==> config.mk <==
export PLATFORM = asap7
export DESIGN_NAME = bv_tcam_rule_writer
export DESIGN_NICKNAME = d
export VERILOG_FILES = /design/src/rtl/bv_tcam_rule_writer.sv
export SDC_FILE = /design/constraint.sdc
export NUM_CORES = 1
export LEC_CHECK = 0
export ABC_AREA = 1
export ABC_CLOCK_PERIOD_IN_PS = 2850
export BUFFER_PORTS_ARGS = -buffer_cell BUFx4_ASAP7_75t_R
export CORE_MARGIN = 1.2
export CORE_UTILIZATION = 62
export CORNER = TC
export CTS_CLUSTER_SIZE = 20
export DETAILED_ROUTE_END_ITERATION = 12
export PLACE_DENSITY = 0.88
export SLEW_MARGIN = 5
export SYNTH_ARGS = -nofsm -noshare
export SYNTH_HDL_FRONTEND = slang
export SYNTH_SLANG_ARGS = --single-unit
==> constraint.sdc <==
# times in ps, capacitances in fF
create_clock -name clk -period 2850 [get_ports clk]
set_input_delay 285 -clock clk [delete_from_list [all_inputs] [get_ports clk]]
set_output_delay 285 -clock clk [all_outputs]
set_load 1 [all_outputs]
==> src/rtl/bv_tcam_rule_writer.sv <==
// Rule writer for the bit-vector TCAM: walks every BV SRAM word of one mode region
// and read-modify-writes bit idx according to the ternary rule match.
module bv_tcam_rule_writer #(
    parameter int unsigned STRIDE       = 4,
    parameter int unsigned MODE_WIDTH   = 2,
    parameter int unsigned RESULT_WIDTH = 32,
    parameter int unsigned SRAM_NUM     = 32,
    parameter int unsigned IDX_W        = $clog2(RESULT_WIDTH)
) (
    input  logic                         clk,
    input  logic                         rst,
    input  logic                         cfg_val,
    output logic                         cfg_ready,
    input  logic                         cfg_op,
    input  logic [IDX_W-1:0]             cfg_rule_idx,
    input  logic [MODE_WIDTH-1:0]        cfg_mode,
    input  logic [STRIDE*SRAM_NUM-1:0]   cfg_value,
    input  logic [STRIDE*SRAM_NUM-1:0]   cfg_mask,
    output logic [7:0]                   sram_sel,
    output logic [STRIDE+MODE_WIDTH-1:0] config_addr,
    output logic                         rd_en,
    input  logic [RESULT_WIDTH-1:0]      rd_data,
    output logic                         config_en,
    output logic [RESULT_WIDTH-1:0]      config_i,
    output logic                         done
);

    localparam int unsigned KEY_W  = STRIDE * SRAM_NUM;
    localparam int unsigned ADDR_W = STRIDE + MODE_WIDTH;

    typedef enum logic [2:0] {S_IDLE, S_RD, S_CAP, S_WR, S_FIN} state_t;

    state_t                  state, state_nxt;
    logic                    op_q, op_nxt;
    logic [IDX_W-1:0]        idx_q, idx_nxt;
    logic [MODE_WIDTH-1:0]   mode_q, mode_nxt;
    logic [KEY_W-1:0]        value_q, value_nxt, mask_q, mask_nxt;
    logic                    ready_nxt, rd_en_nxt, config_en_nxt, done_nxt;
    logic [7:0]              sel_nxt;
    logic [ADDR_W-1:0]       addr_nxt;
    logic [RESULT_WIDTH-1:0] data_nxt;

    logic [STRIDE-1:0]       nib;
    logic [STRIDE-1:0]       val_chunk, mask_chunk;
    logic                    match;
    logic                    accept;
    logic                    last_entry;
    logic [RESULT_WIDTH-1:0] merged;

    assign nib        = config_addr[STRIDE-1:0];
    assign val_chunk  = value_q[int'(sram_sel) * int'(STRIDE) +: STRIDE];
    assign mask_chunk = mask_q[int'(sram_sel) * int'(STRIDE) +: STRIDE];
    assign match      = ((nib ^ val_chunk) & mask_chunk) == '0;
    assign accept     = cfg_val & cfg_ready;
    assign last_entry = (sram_sel == 8'(SRAM_NUM - 1)) && (&nib);
    // Only bit idx changes; it is set solely for an insert whose key matches this entry.
    assign merged     = (rd_data & ~(RESULT_WIDTH'(1) << idx_q))
                      | (RESULT_WIDTH'(op_q & match) << idx_q);

    always_comb begin
        state_nxt     = state;
        op_nxt        = op_q;
        idx_nxt       = idx_q;
        mode_nxt      = mode_q;
        value_nxt     = value_q;
        mask_nxt      = mask_q;
        ready_nxt     = cfg_ready;
        rd_en_nxt     = 1'b0;
        config_en_nxt = 1'b0;
        done_nxt      = 1'b0;
        sel_nxt       = sram_sel;
        addr_nxt      = config_addr;
        data_nxt      = config_i;
        case (state)
            S_IDLE, S_FIN: begin
                if (accept) begin
                    op_nxt    = cfg_op;
                    idx_nxt   = cfg_rule_idx;
                    mode_nxt  = cfg_mode;
                    value_nxt = cfg_value;
                    mask_nxt  = cfg_mask;
                    sel_nxt   = 8'd0;
                    addr_nxt  = {cfg_mode, STRIDE'(0)};
                    ready_nxt = 1'b0;
                    rd_en_nxt = 1'b1;
                    state_nxt = S_RD;
                end else begin
                    ready_nxt = 1'b1;
                    state_nxt = S_IDLE;
                end
            end
            S_RD: state_nxt = S_CAP;
            S_CAP: begin
                data_nxt      = merged;
                config_en_nxt = 1'b1;
                state_nxt     = S_WR;
            end
            S_WR: begin
                if (last_entry) begin
                    done_nxt  = 1'b1;
                    ready_nxt = 1'b1;
                    state_nxt = S_FIN;
                end else begin
                    if (&nib) begin
                        sel_nxt  = sram_sel + 8'd1;
                        addr_nxt = {mode_q, STRIDE'(0)};
                    end else begin
                        addr_nxt = {mode_q, nib + STRIDE'(1)};
                    end
                    rd_en_nxt = 1'b1;
                    state_nxt = S_RD;
                end
            end
            default: state_nxt = S_IDLE;
        endcase
    end

    always_ff @(posedge clk or posedge rst) begin
        if (rst) begin
            state       <= S_IDLE;
            op_q        <= 1'b0;
            idx_q       <= '0;
            mode_q      <= '0;
            value_q     <= '0;
            mask_q      <= '0;
            cfg_ready   <= 1'b1;
            rd_en       <= 1'b0;
            config_en   <= 1'b0;
            done        <= 1'b0;
            sram_sel    <= '0;
            config_addr <= '0;
            config_i    <= '0;
        end else begin
            state       <= state_nxt;
            op_q        <= op_nxt;
            idx_q       <= idx_nxt;
            mode_q      <= mode_nxt;
            value_q     <= value_nxt;
            mask_q      <= mask_nxt;
            cfg_ready   <= ready_nxt;
            rd_en       <= rd_en_nxt;
            config_en   <= config_en_nxt;
            done        <= done_nxt;
            sram_sel    <= sel_nxt;
            config_addr <= addr_nxt;
            config_i    <= data_nxt;
        end
    end

endmodule

**After elaboration in Yosys (flattened, before gate mapping)**

Cells that the tools add are included.

- Bits in registers: 317
- Input bits: 299
- Output and inout bits: 50
- Word-level logic and storage cells: 65

- Add/sub/neg operators: 2
- Equal/unequal tests: 9
- Shift operators: 4
- Muxes and demuxes: 20
- Bitwise logic cells: 7
- Reduce and logical (&&, ||, !) cells: 10

Operators with widths:

| kind | count |
|---|---|
| $shiftx 128x11->4 | 2 |
| $and 32x32->32 | 1 |
| $not 32->32 | 1 |
| $or 32x32->32 | 1 |
| $shl 1x5->32 | 1 |
| $shl 1x5->32 const A | 1 |
| $mux 8 | 3 |
| $pmux 8 s2 | 1 |
| $mux 6 | 2 |
| $pmux 3 s4 | 1 |
| $pmux 6 s2 | 1 |
| $add 8x1->8 const B | 1 |
| $eq 8x5->1 const B | 1 |
| $mux 1 | 8 |
| $ne 2x2->1 const B | 4 |
| $reduce_and 4->1 | 2 |
| $eq 3x2->1 const B | 2 |
| $add 4x1->4 const B | 1 |
| $and 4x4->4 | 1 |
| $logic_not 4->1 | 1 |
| $mux 4 | 1 |
| $pmux 1 s2 | 2 |
| $reduce_and 2->1 | 2 |
| $xor 4x4->4 | 1 |
| other kinds (9) | 10 |

**Logic depth before layout (Yosys ltp)**

Gate-level depths: netlist of the first run.

- Depth in word-level cells: 7
- Mapped depth: 16
- Mapped depth without buffers: 13

**Worst setup path before layout of the first run**

No wires, ideal clock.

- Path kind: in2reg
- From: input cfg_val
- To: register sram_sel[2]
- Library setup time: 21.7 ps
- Arrival time: 466.8 ps
- Data required time: 2828.3 ps
- Path slack: 2361.5 ps
- Cell stages on the path: 9
- Buffers on the path: 1
- Cells stage by stage: INVx1 OR3x1 BUFx2 AND2x2 NOR2x1 INVx1 OR3x1 AND2x2 NOR2x1

- Longest elaborated chain between the ends: 3

Ends and longest elaborated chain:

| element | RTL line | source |
|---|---|---|
| from (decl) | 12 | `input logic cfg_val,` |
| $and 1x1->1 | 54 | `assign accept = cfg_val & cfg_ready;` |
| $ne 2x2->1 (no source line) | n/a |  |
| $reduce_and 4->1 (no source line) | n/a |  |
| to (signal assigned) | 144 | `sram_sel <= sel_nxt;` |
| to (decl) | 19 | `output logic [7:0] sram_sel,` |

Every way passes these cells.
A chain may end at the register's enable or synchronous reset.

**Worst setup path in the final report of the first run**

- From: input cfg_val
- To: register mask_q[120]

- Longest elaborated chain between the ends: 2

Ends and longest elaborated chain:

| element | RTL line | source |
|---|---|---|
| $and 1x1->1 | 54 |  |
| $reduce_and 2->1 (no source line) | n/a |  |
| to (signal assigned) | 139 | `mask_q <= mask_nxt;` |
| to (decl) | 37 | `logic [KEY_W-1:0] value_q, value_nxt, mask_q, mask_nxt;` |

Every way passes these cells.

==> implementation parameters, run 1 <==
Parameter                              Value

Critical path
  Cell with the most instances on the worst path    BUFx6f_ASAP7_75t_R
  Reg-to-reg startpoint    sram_sel[0]
  Critical Path Slowest Stage Cell    BUFx3_ASAP7_75t_R
  Category of the worst setup path launch point    primary input
  Required arrival time at the worst endpoint    2930 ps
  Cell-by-cell listing of the critical path    BUFx4, INVx1, OR3x1, BUFx6f, BUFx6f, BUFx3, NAND2x1, OA21x2
  Data arrival time of the critical path    834 ps
  Category of the most critical setup path    in2reg
  Delay of the slowest critical-path stage    123 ps
  CP max FO    117
  Critical path capture point type    flop
  Worst setup path start    cfg_val

Clocking
  Total CTS buffers    39
  Depth of the CTS H-tree    2
  Max Buffers Root-to-Sink    3
  Setup Fix Bufs, Post-CTS    0
  Total number of clock tree sinks    316
  Total of cells resized after clock tree synthesis    0
  Cell at the root of the clock tree    BUFx4_ASAP7_75t_R
  TritonCTS clock tree    done
  Insertion delay to the later sink of the worst-skew pair    105 ps
  Clk slew on worst S/H paths    15 ps
  Hold buffers post-CTS    0

Floorplanning
  Initial core utilization    0.627
  Die boundary height    23.1 um
  Die outline width    23.1 um
  Number of ports placed on the die boundary    349
  Die area    533 um2
  Core outline area    423 um2
  Site Rows    76

Pwr
  Fraction of power spent switching nets    0.255
  Net Sw Power    0.0699 mW
  Part of the power in combinational logic    0.144
  Power share of the clock group    0.409
  Power Density    855 nW/um2
  Power share of the sequential group    0.446
  Internal Power    0.204 mW
  Leakage power    249 nW
  Maximum vdd ir drop    0.000718 V

Detailed routing
  Wire length per cell after detailed routing    2.37 um
  Per-cell via count in the routed design    7.21
  Post-detailed-route count of antenna-violating nets    0
  Drt pass-1 iters    4
  Count of unresolved DRC violations after routing    0
  Routed wire length    6.24 mm
  Total number of vias    19,010
  Number of DRC violations after detailed-routing iteration 0    499

Timing
  Slew Limit Headroom    0.0736
  Clock skew after layout    10.7 ps
  Top achievable clock speed    1330 MHz
  Slew at the pin closest to its max-slew limit    296 ps
  Final setup fails    0
  Final count of pins violating max slew    0
  Final critical-path share of the clock period    0.265
  Sum of negative setup slack    0 ps
  Count of final hold-check violations    0
  Setup repair after global routing missed its margin    false
  Shortest clock period the worst path allows after layout    754 ps

Finish
  Post-Layout Cell Count    2,635
  Filler cell count in the final layout    2,135
  Area added between synthesis and finish    20.8%
  Proportion of layout cells with a drive suffix above 1    0.313
  Diodes inserted    0
  Layout Nets    2,757

Place
  Global placer's final weighted congestion    0.569
  Placed instance count    2,566
  Post-DP HPWL    4.36 mm
  Port bufs    348

Logic synthesis
  Fraction of registers with async set/reset    1.00
  FF+latch count, synth    316
  Leading post-synthesis cells by cell area    DFFASRHQNx1_ASAP7_75t_R (45%), NAND2x1_ASAP7_75t_R (12%), OA21x2_ASAP7_75t_R (11%)
  Most area-hungry cell type in the Yosys netlist    DFFASRHQNx1_ASAP7_75t_R
  Netlist cell types    34
  Yosys warnings    1
  Most frequently used flop master after synthesis    DFFASRHQNx1_ASAP7_75t_R
  Avg Synthesized Cell Area    0.142 um2
  Proportion of synthesized chip area in sequential cells    0.451
  Share of the synthesized area in the top cell type    0.451
  Post-synth design cell area    266 um2
  Post-Syn Instances    1,873

GRT
  Global-route usage over all layers    0.140
  Vias in the first global route    17,703
  Wire length of the first global-routing pass    9.59 mm
  Total congestion overflow after global routing    0
  Pin count of the biggest net entering global routing    161

Run
  MaxCap Viol Count    0

Min path
  Hold path startpoint    sram_sel[5]
  Class of the tightest hold or removal check    reg2reg

Outcome
  Run status    finished, final reports clean
## final timing paths
| kind | end | depth (start not counted) | slack [ps] |
|---|---|---|---|
| max | mask_q[120] | 8 | 2096 |
| min | sram_sel[5] | 1 | 68 |
| max reg2reg | config_i[13] | 13 | 2165 |
| min reg2reg | sram_sel[5] | 1 | 68 |
| max in group asynchronous | value_q[54] | 4 | 2394 |
| min in group asynchronous | mask_q[26] | 2 | 200 |
## cell usage after synthesis (all sizes together) (3+ instances only)
cell,n
AND3,9
OA211,3
OR3,43
AOI211,8
NAND2,366
INV,151
OA21,295
OR5,8
DFFASRHQN,316
XOR2,4
AO21,58
AOI21,97
NOR2,168
OR2,14
AND2,17
NOR3,16
NAND3,32
OAI21,128
BUF,136
## state kept, by name (all words and copies together), names as in the netlist
name / count
mask_q: 128
value_q: 128
config_i: 32
sram_sel: 8
config_addr: 6
idx_q: 5
mode_q: 2
state: 2
cfg_ready: 1
config_en: 1
done: 1
op_q: 1
rd_en: 1
## layer usage
layer	up-vias	wire, um	GRT usage
M1	6939	-	-
M6	0	9	0.00197
M3	1543	3020	0.276
M5	2	275	0.0402
M7	-	0	0
M2	10266	2030	0.328
M4	260	905	0.0458
## stage by stage
stage	instance area, um2	setup WS, ps	power, mW	util	hold WS [ps]
detailed placement	309	2091	0.164	0.731	67.9
finish	321	2096	0.274	0.757	68.3
floorplan	279	1367	0.150	-	62.5
global placement	309	2102	0.163	0.731	65.8
CTS	319	2107	0.274	0.754	67.7
global route	321	2092	0.281	0.757	69.5
## critical path, delay by kind of cell
family,cells,cell delay (ps)
AOI/OAI and AO/OA,1,28
buffers and inverters,5,282
and+or+nand+nor,2,69
## cells by family after synthesis
family	Yosys count	synth area share
AO/OA/AOI/OAI	590	0.238
XOR/XNOR	4	0.00242
buffers and inverters	287	0.0700
flip-flops	316	0.451
other	1	0.000165
AND/OR/NAND/NOR	675	0.238
## area by class of cell
| type | count | area (um2) | area share |
|---|---|---|---|
| clock inverter | 2 | 0.146 | 0.000455 |
| tap | 152 | 4.43 | 0.0138 |
| multi-input combinational | 1269 | 127 | 0.396 |
| sequential | 316 | 120 | 0.374 |
| clock buffer | 64 | 9.90 | 0.0309 |
| inverter | 151 | 6.85 | 0.0214 |
| timing repair buffer | 365 | 38.6 | 0.120 |
| tie | 316 | 13.8 | 0.0431 |
## placed cells by master (no fill, tap or decap), drive strengths merged
cell,n
OA211,3
AOI21,97
INV,153
OR5,8
TIEHI,316
AOI211,8
AND3,9
NOR2,168
OAI21,128
AND5,1
NOR3,16
NAND3,32
OA22,1
NAND2,366
OR2,14
OA21,295
DFFASRHQN,316
XOR2,4
OR3,43
AND2,17
AND4,1
BUF,429
AO21,58
## power by group through the flow
| stage | sequential [mW] | clock (mW) | combinational [mW] |
|---|---|---|---|
| 2_1_floorplan | 0.126 | 0 | 0.0243 |
| 3_3_place_gp | 0.124 | 0 | 0.0387 |
| 3_5_place_dp | 0.125 | 0 | 0.0391 |
| 4_1_cts | 0.122 | 0.112 | 0.0392 |
| 5_1_grt | 0.123 | 0.117 | 0.0415 |
| 6_report | 0.122 | 0.112 | 0.0396 |
Power figures use the tool's default switching activity.
==> run 2, diff against run 1 <==
--- a/config.mk
+++ b/config.mk
@@ -6,14 +6,14 @@
 export NUM_CORES = 1
 export LEC_CHECK = 0
 export ABC_AREA = 1
-export ABC_CLOCK_PERIOD_IN_PS = 2850
+export ABC_CLOCK_PERIOD_IN_PS = 620
 export BUFFER_PORTS_ARGS = -buffer_cell BUFx4_ASAP7_75t_R
 export CORE_MARGIN = 1.2
-export CORE_UTILIZATION = 62
+export CORE_UTILIZATION = 52
 export CORNER = TC
 export CTS_CLUSTER_SIZE = 20
 export DETAILED_ROUTE_END_ITERATION = 12
-export PLACE_DENSITY = 0.88
+export PLACE_DENSITY = 0.79
 export SLEW_MARGIN = 5
 export SYNTH_ARGS = -nofsm -noshare
 export SYNTH_HDL_FRONTEND = slang
==> constraint.sdc (replaced) <==
# times in ps, capacitances in fF
create_clock -name clk -period 620 [get_ports clk]
set_input_delay 62 -clock clk [delete_from_list [all_inputs] [get_ports clk]]
set_output_delay 62 -clock clk [all_outputs]
set_load 1 [all_outputs]
==> run 2 against run 1 <==
Cell area grew 5.6%. Non-clock buffer count rose by 265. Utilization decreased by 8.7 points. Setup slack worse by 2100 ps. Critical path depth up 5. Combinational power grew to 5.3 times the previous value. Count of clock-buffer cells in the layout shrank 38. Sequential share of layout area is 2.0 points lower. First-iteration DRC count is 13% lower. Via count increased by 6.3%.
==> implementation parameters, run 2 (synthesis results as in run 1) <==
Parameter                              Value

Clocking
  Max Buffers Root-to-Sink    3
  TritonCTS clock tree    done
  Depth of the CTS H-tree    1
  Cell at the root of the clock tree    BUFx8_ASAP7_75t_R
  Total number of clock tree sinks    316
  Total CTS buffers    20
  Insertion delay to the later sink of the worst-skew pair    92 ps
  Clk slew on worst S/H paths    16 ps

Timing
  Hold WS    1.78 ps
  Clock skew after layout    9.68 ps
  Slew at the pin closest to its max-slew limit    291 ps
  Shortest clock period the worst path allows after layout    579 ps
  Final setup fails    0
  Count of final hold-check violations    0
  Slew Limit Headroom    0.0894
  Final critical-path share of the clock period    0.934
  Final count of pins violating max slew    0
  Top achievable clock speed    1730 MHz
  Sum of negative setup slack    0 ps
  Setup repair after global routing missed its margin    false

Finish
  Proportion of layout cells with a drive suffix above 1    0.370
  Multi-input gate area in the final layout    127 um2
  Area added between synthesis and finish    27.5%
  Commonest cells after routing, fill and taps aside    NAND2x1_ASAP7_75t_R (365), BUFx4_ASAP7_75t_R (348), DFFASRHQNx1_ASAP7_75t_R (316), TIEHIx1_ASAP7_75t_R (316), OA21x2_ASAP7_75t_R (295)
  Layout Nets    3,003
  Area taken by flip-flops and latches    120 um2
  Post-Layout Cell Count    2,876
  Diodes inserted    0
  Filler cell count in the final layout    2,497
  Leading registers by flop count    mask_q x128, value_q x128, config_i x32
  Commonest non-fill, non-tap cell in the layout    NAND2x1_ASAP7_75t_R

Detailed routing
  Drt pass-1 iters    4
  Total number of vias    20,202
  Count of unresolved DRC violations after routing    0
  Number of DRC violations after detailed-routing iteration 0    434
  Routed length on M2    2.31 mm
  Wire length per cell after detailed routing    2.33 um
  Routed length on M4    822 um
  Detail Route M3 WL    3.31 mm
  Per-cell via count in the routed design    7.02
  Post-detailed-route count of antenna-violating nets    0
  Routed wire length    6.70 mm

GRT
  Pin count of the biggest net entering global routing    173
  Wire length of the first global-routing pass    9.98 mm
  Global-route usage over all layers    0.125
  Vias in the first global route    18,279
  Total congestion overflow after global routing    0

Floorplanning
  Initial core utilization    0.526
  Die boundary height    25.0 um
  Die area    625 um2
  Core outline area    505 um2
  Die outline width    25.0 um
  Number of ports placed on the die boundary    349
  Site Rows    83

Place
  Global placer's final weighted congestion    0.566
  Port bufs    348
  Placed instance count    2,591
  Post-DP HPWL    4.66 mm

Critical path
  Data arrival time of the critical path    646 ps
  Required arrival time at the worst endpoint    687 ps
  Critical path capture point type    flop
  Category of the most critical setup path    reg2reg
  Category of the worst setup path launch point    flop
  R2r worst-path depth    13
  CP max FO    146

Min path
  Cells on Worst Hold Path    2
  Class of the tightest hold or removal check    in2reg

Pwr
  Power Density    3610 nW/um2
  Total power draw    1.22 mW
  Leakage power    269 nW
  Maximum vdd ir drop    0.00252 V

Run
  MaxCap Viol Count    0

Outcome
  Run status    finished, final reports clean
[run 2: cell count changes in the layout (fill, tap and decap cells not counted), moves of 2 or more]
cell,change
BUFx2_ASAP7_75t_R,+245
BUFx8_ASAP7_75t_R,-40
BUFx10_ASAP7_75t_R,+2
BUFx3_ASAP7_75t_R,+8
BUFx16f_ASAP7_75t_R,+18
BUFx4_ASAP7_75t_R,-5
[run 2: area by class of cell]
type / count / area share
Clock buffer: 26 / 0.0203
Inverter: 151 / 0.0204
Clock inverter: 2 / 0.00125
Timing Repair Buffer: 630 / 0.173
Multi-Input combinational cell: 1269 / 0.375
Tap cell: 166 / 0.0143
Tie cell: 316 / 0.0408
Sequential cell: 316 / 0.354
[run 2: what timing repair did]
item | in CTS | in global routing
endpoints found under the hold margin | 185 | 75
setup buffers | 0 | 0
gates resized for setup | 0 | 0
hold buffers | 179 | 75
[run 2: stage by stage]
step	area, um2	utilization	setup WS (ps)
after global routing	338	0.671	30.7
after CTS	332	0.657	93.7
after global placement	311	0.617	108
after floorplan	279	-	155
after detailed placement	311	0.617	96.5
final	338	0.671	40.9
[run 2: worst max-delay path, stage by stage, from the launching register on]
cell and delay [ps]:
DFFASRHQNx1_ASAP7_75t_R 82, BUFx24_ASAP7_75t_R 54, NAND2x1_ASAP7_75t_R 58, AOI21x1_ASAP7_75t_R 28, INVx1_ASAP7_75t_R 19, AOI21x1_ASAP7_75t_R 14, NAND2x1_ASAP7_75t_R 19, NAND3x1_ASAP7_75t_R 16
NAND3x1_ASAP7_75t_R 21, AOI21x1_ASAP7_75t_R 17, NOR2x2_ASAP7_75t_R 47, BUFx6f_ASAP7_75t_R 46, AOI21x1_ASAP7_75t_R 19, OAI21x1_ASAP7_75t_R 16
[run 2: per-layer routing]
metal | vias to the layer above | track usage
M1 | 7412 | -
M2 | 11114 | 0.300
M3 | 1451 | 0.256
M4 | 221 | 0.0293
M5 | 4 | 0.0252
M6 | 0 | 0
M7 | - | 0
[run 2: power by group]
group | leakage (nW) | switching (mW) | internal (mW) | total, mW
Sequential | 60.7 | 0.0259 | 0.536 | 0.561
Clock | 10.9 | 0.215 | 0.233 | 0.448
Combinational | 197 | 0.0887 | 0.122 | 0.211
[run 2: final timing paths]
path / startpoint / to / slack, ps
worst min-delay path: cfg_value[103] / value_q[103] / 2
min in group asynchronous: rst / mask_q[21] / 7
worst min register to register: sram_sel[5] / sram_sel[5] / 67
worst max-delay path: sram_sel[0] / config_i[28] / 41
max in group asynchronous: rst / value_q[58] / 408
worst max register to register: sram_sel[0] / config_i[28] / 41
==> run 3, diff against run 2 <==
--- a/config.mk
+++ b/config.mk
@@ -6,14 +6,14 @@
 export NUM_CORES = 1
 export LEC_CHECK = 0
 export ABC_AREA = 1
-export ABC_CLOCK_PERIOD_IN_PS = 620
+export ABC_CLOCK_PERIOD_IN_PS = 570
 export BUFFER_PORTS_ARGS = -buffer_cell BUFx4_ASAP7_75t_R
 export CORE_MARGIN = 1.2
-export CORE_UTILIZATION = 52
+export CORE_UTILIZATION = 58
 export CORNER = TC
 export CTS_CLUSTER_SIZE = 20
 export DETAILED_ROUTE_END_ITERATION = 12
-export PLACE_DENSITY = 0.79
+export PLACE_DENSITY = 0.83
 export SLEW_MARGIN = 5
 export SYNTH_ARGS = -nofsm -noshare
 export SYNTH_HDL_FRONTEND = slang
==> constraint.sdc (replaced) <==
# times in ps, capacitances in fF
create_clock -name clk -period 570 [get_ports clk]
set_input_delay 57 -clock clk [delete_from_list [all_inputs] [get_ports clk]]
set_output_delay 57 -clock clk [all_outputs]
set_load 1 [all_outputs]
==> run 3 against run 2 <==
The flow now finishes with violations (max-slew violations). Critical path depth grew 1. Non-clock buffer count grew 14. Sequential cell count is the same. Cell area shrank 0.51%. Count of clock-buffer cells in the layout shrank 5. Largest power group unchanged.
==> implementation parameters, run 3 (synthesis results as in run 1) <==
Parameter                              Value

Clocking
  Depth of the CTS H-tree    1
  TritonCTS clock tree    done
  Cell at the root of the clock tree    BUFx8_ASAP7_75t_R
  Total of cells resized after clock tree synthesis    0
  Insertion delay to the later sink of the worst-skew pair    93 ps
  Hold buffers post-CTS    265
  Clk slew on worst S/H paths    16 ps
  Total number of clock tree sinks    316
  Setup Fix Bufs, Post-CTS    0
  Max Buffers Root-to-Sink    3
  Total CTS buffers    19

Timing
  Final count of pins violating max slew    48
  Final critical-path share of the clock period    0.974
  Final setup fails    0
  Slew Limit Headroom    -0.0588
  Shortest clock period the worst path allows after layout    555 ps
  Sum of negative setup slack    0 ps
  Clock skew after layout    11.6 ps
  Slew at the pin closest to its max-slew limit    339 ps
  Setup repair after global routing missed its margin    false
  Count of final hold-check violations    0
  Top achievable clock speed    1800 MHz

Place
  Port bufs    348
  Post-placement cell area    311 um2
  Global placer's final weighted congestion    0.580
  Post-DP HPWL    4.70 mm

GRT
  Total congestion overflow after global routing    0
  Wire length of the first global-routing pass    10.4 mm
  Vias in the first global route    18,940
  Global-route usage over all layers    0.143
  Pin count of the biggest net entering global routing    149

Critical path
  CP max FO    146
  Data arrival time of the critical path    621 ps
  Category of the worst setup path launch point    flop
  Required arrival time at the worst endpoint    636 ps
  Category of the most critical setup path    reg2reg
  Worst setup path start    sram_sel[0]
  Reg-to-reg startpoint    sram_sel[0]
  Critical path capture point type    flop

Pwr
  Power Density    3820 nW/um2
  Leakage power    265 nW
  Maximum vdd ir drop    0.00343 V

Detailed routing
  Count of unresolved DRC violations after routing    0
  Wire length per cell after detailed routing    2.37 um
  Total number of vias    20,638
  Number of DRC violations after detailed-routing iteration 0    486
  Routed wire length    6.81 mm
  Per-cell via count in the routed design    7.18
  Drt pass-1 iters    4
  Post-detailed-route count of antenna-violating nets    0

Floorplanning
  Core outline area    449 um2
  Die outline width    23.8 um
  Site Rows    78
  Number of ports placed on the die boundary    349
  Die boundary height    23.8 um
  Die area    566 um2
  Initial core utilization    0.591

Finish
  Proportion of layout cells with a drive suffix above 1    0.372
  Commonest cells after routing, fill and taps aside    NAND2x1_ASAP7_75t_R (365), BUFx4_ASAP7_75t_R (348), DFFASRHQNx1_ASAP7_75t_R (316), TIEHIx1_ASAP7_75t_R (316), OA21x2_ASAP7_75t_R (295)
  Layout Nets    3,016
  Commonest non-fill, non-tap cell in the layout    NAND2x1_ASAP7_75t_R
  Diodes inserted    0
  Final Instance Area    337 um2
  Area added between synthesis and finish    26.8%
  Leading registers by flop count    mask_q x128, value_q x128, config_i x32

Run
  MaxCap Viol Count    0

Min path
  Class of the tightest hold or removal check    in2async

Outcome
  Violations in the final reports    max-slew violations
  Run status    complete, but fails checks
## run 3: critical path, stage by stage (launching register included)
cell	delay (ps)
DFFASRHQNx1_ASAP7_75t_R	77
BUFx10_ASAP7_75t_R	53
NAND2x1_ASAP7_75t_R	57
OAI21x1_ASAP7_75t_R	17
AND2x2_ASAP7_75t_R	28
NOR2x1_ASAP7_75t_R	12
AOI21x1_ASAP7_75t_R	12
NAND2x1_ASAP7_75t_R	25
NAND2x1_ASAP7_75t_R	15
NAND2x1_ASAP7_75t_R	14
AOI21x1_ASAP7_75t_R	16
NOR2x2_ASAP7_75t_R	44
BUFx6f_ASAP7_75t_R	43
AOI21x1_ASAP7_75t_R	16
OAI21x1_ASAP7_75t_R	15
## run 3: path summary, 6_finish.rpt
check                          endpoint  slack, ps  cells past startpoint
hold reg to reg             sram_sel[5]         67                      1
setup reg to reg           config_i[19]         15                     14
min in group clk           config_i[24]          8                      4
setup / recovery           config_i[19]         15                     14
hold / removal               mask_q[30]          1                      3
max in group asynchronous   value_q[16]        378                      4
## run 3: power breakdown
group          switching (mW)  internal [mW]
combinational          0.0977          0.133
sequential             0.0287          0.582
clock                   0.222          0.221
## run 3: cell type report
cell class / instances / area (um2)
sequential: 316 / 120
tap: 156 / 4.55
multi-input combinational: 1269 / 127
fill: 2155 / 112
inverter: 151 / 6.91
clock buffer: 21 / 5.93
timing repair buffer: 644 / 58.5
clock inverter: 1 / 0.146
tie: 316 / 13.8
## run 3: per-layer routing
layer	track usage	part of all wire	routed length, um	up-vias
M5	0.0314	0.042	286	0
M6	0	0	0	0
M7	0	0	0	-
M4	0.0327	0.14	924	210
M2	0.345	0.33	2240	11309
M1	-	-	-	7433
M3	0.292	0.49	3350	1686
## run 3: stage by stage
step	util	setup WS, ps	std cells	hold WS [ps]	total power [mW]
finish	0.750	14.7	2874	1.31	1.29
global route	0.750	21.7	2874	0.214	1.32
CTS	0.750	61.6	2874	6.22	1.28
detailed placement	0.693	64.4	2587	67.5	0.820
global placement	0.693	68.4	2587	65.0	0.818
floorplan	-	110	2188	62.5	0.741
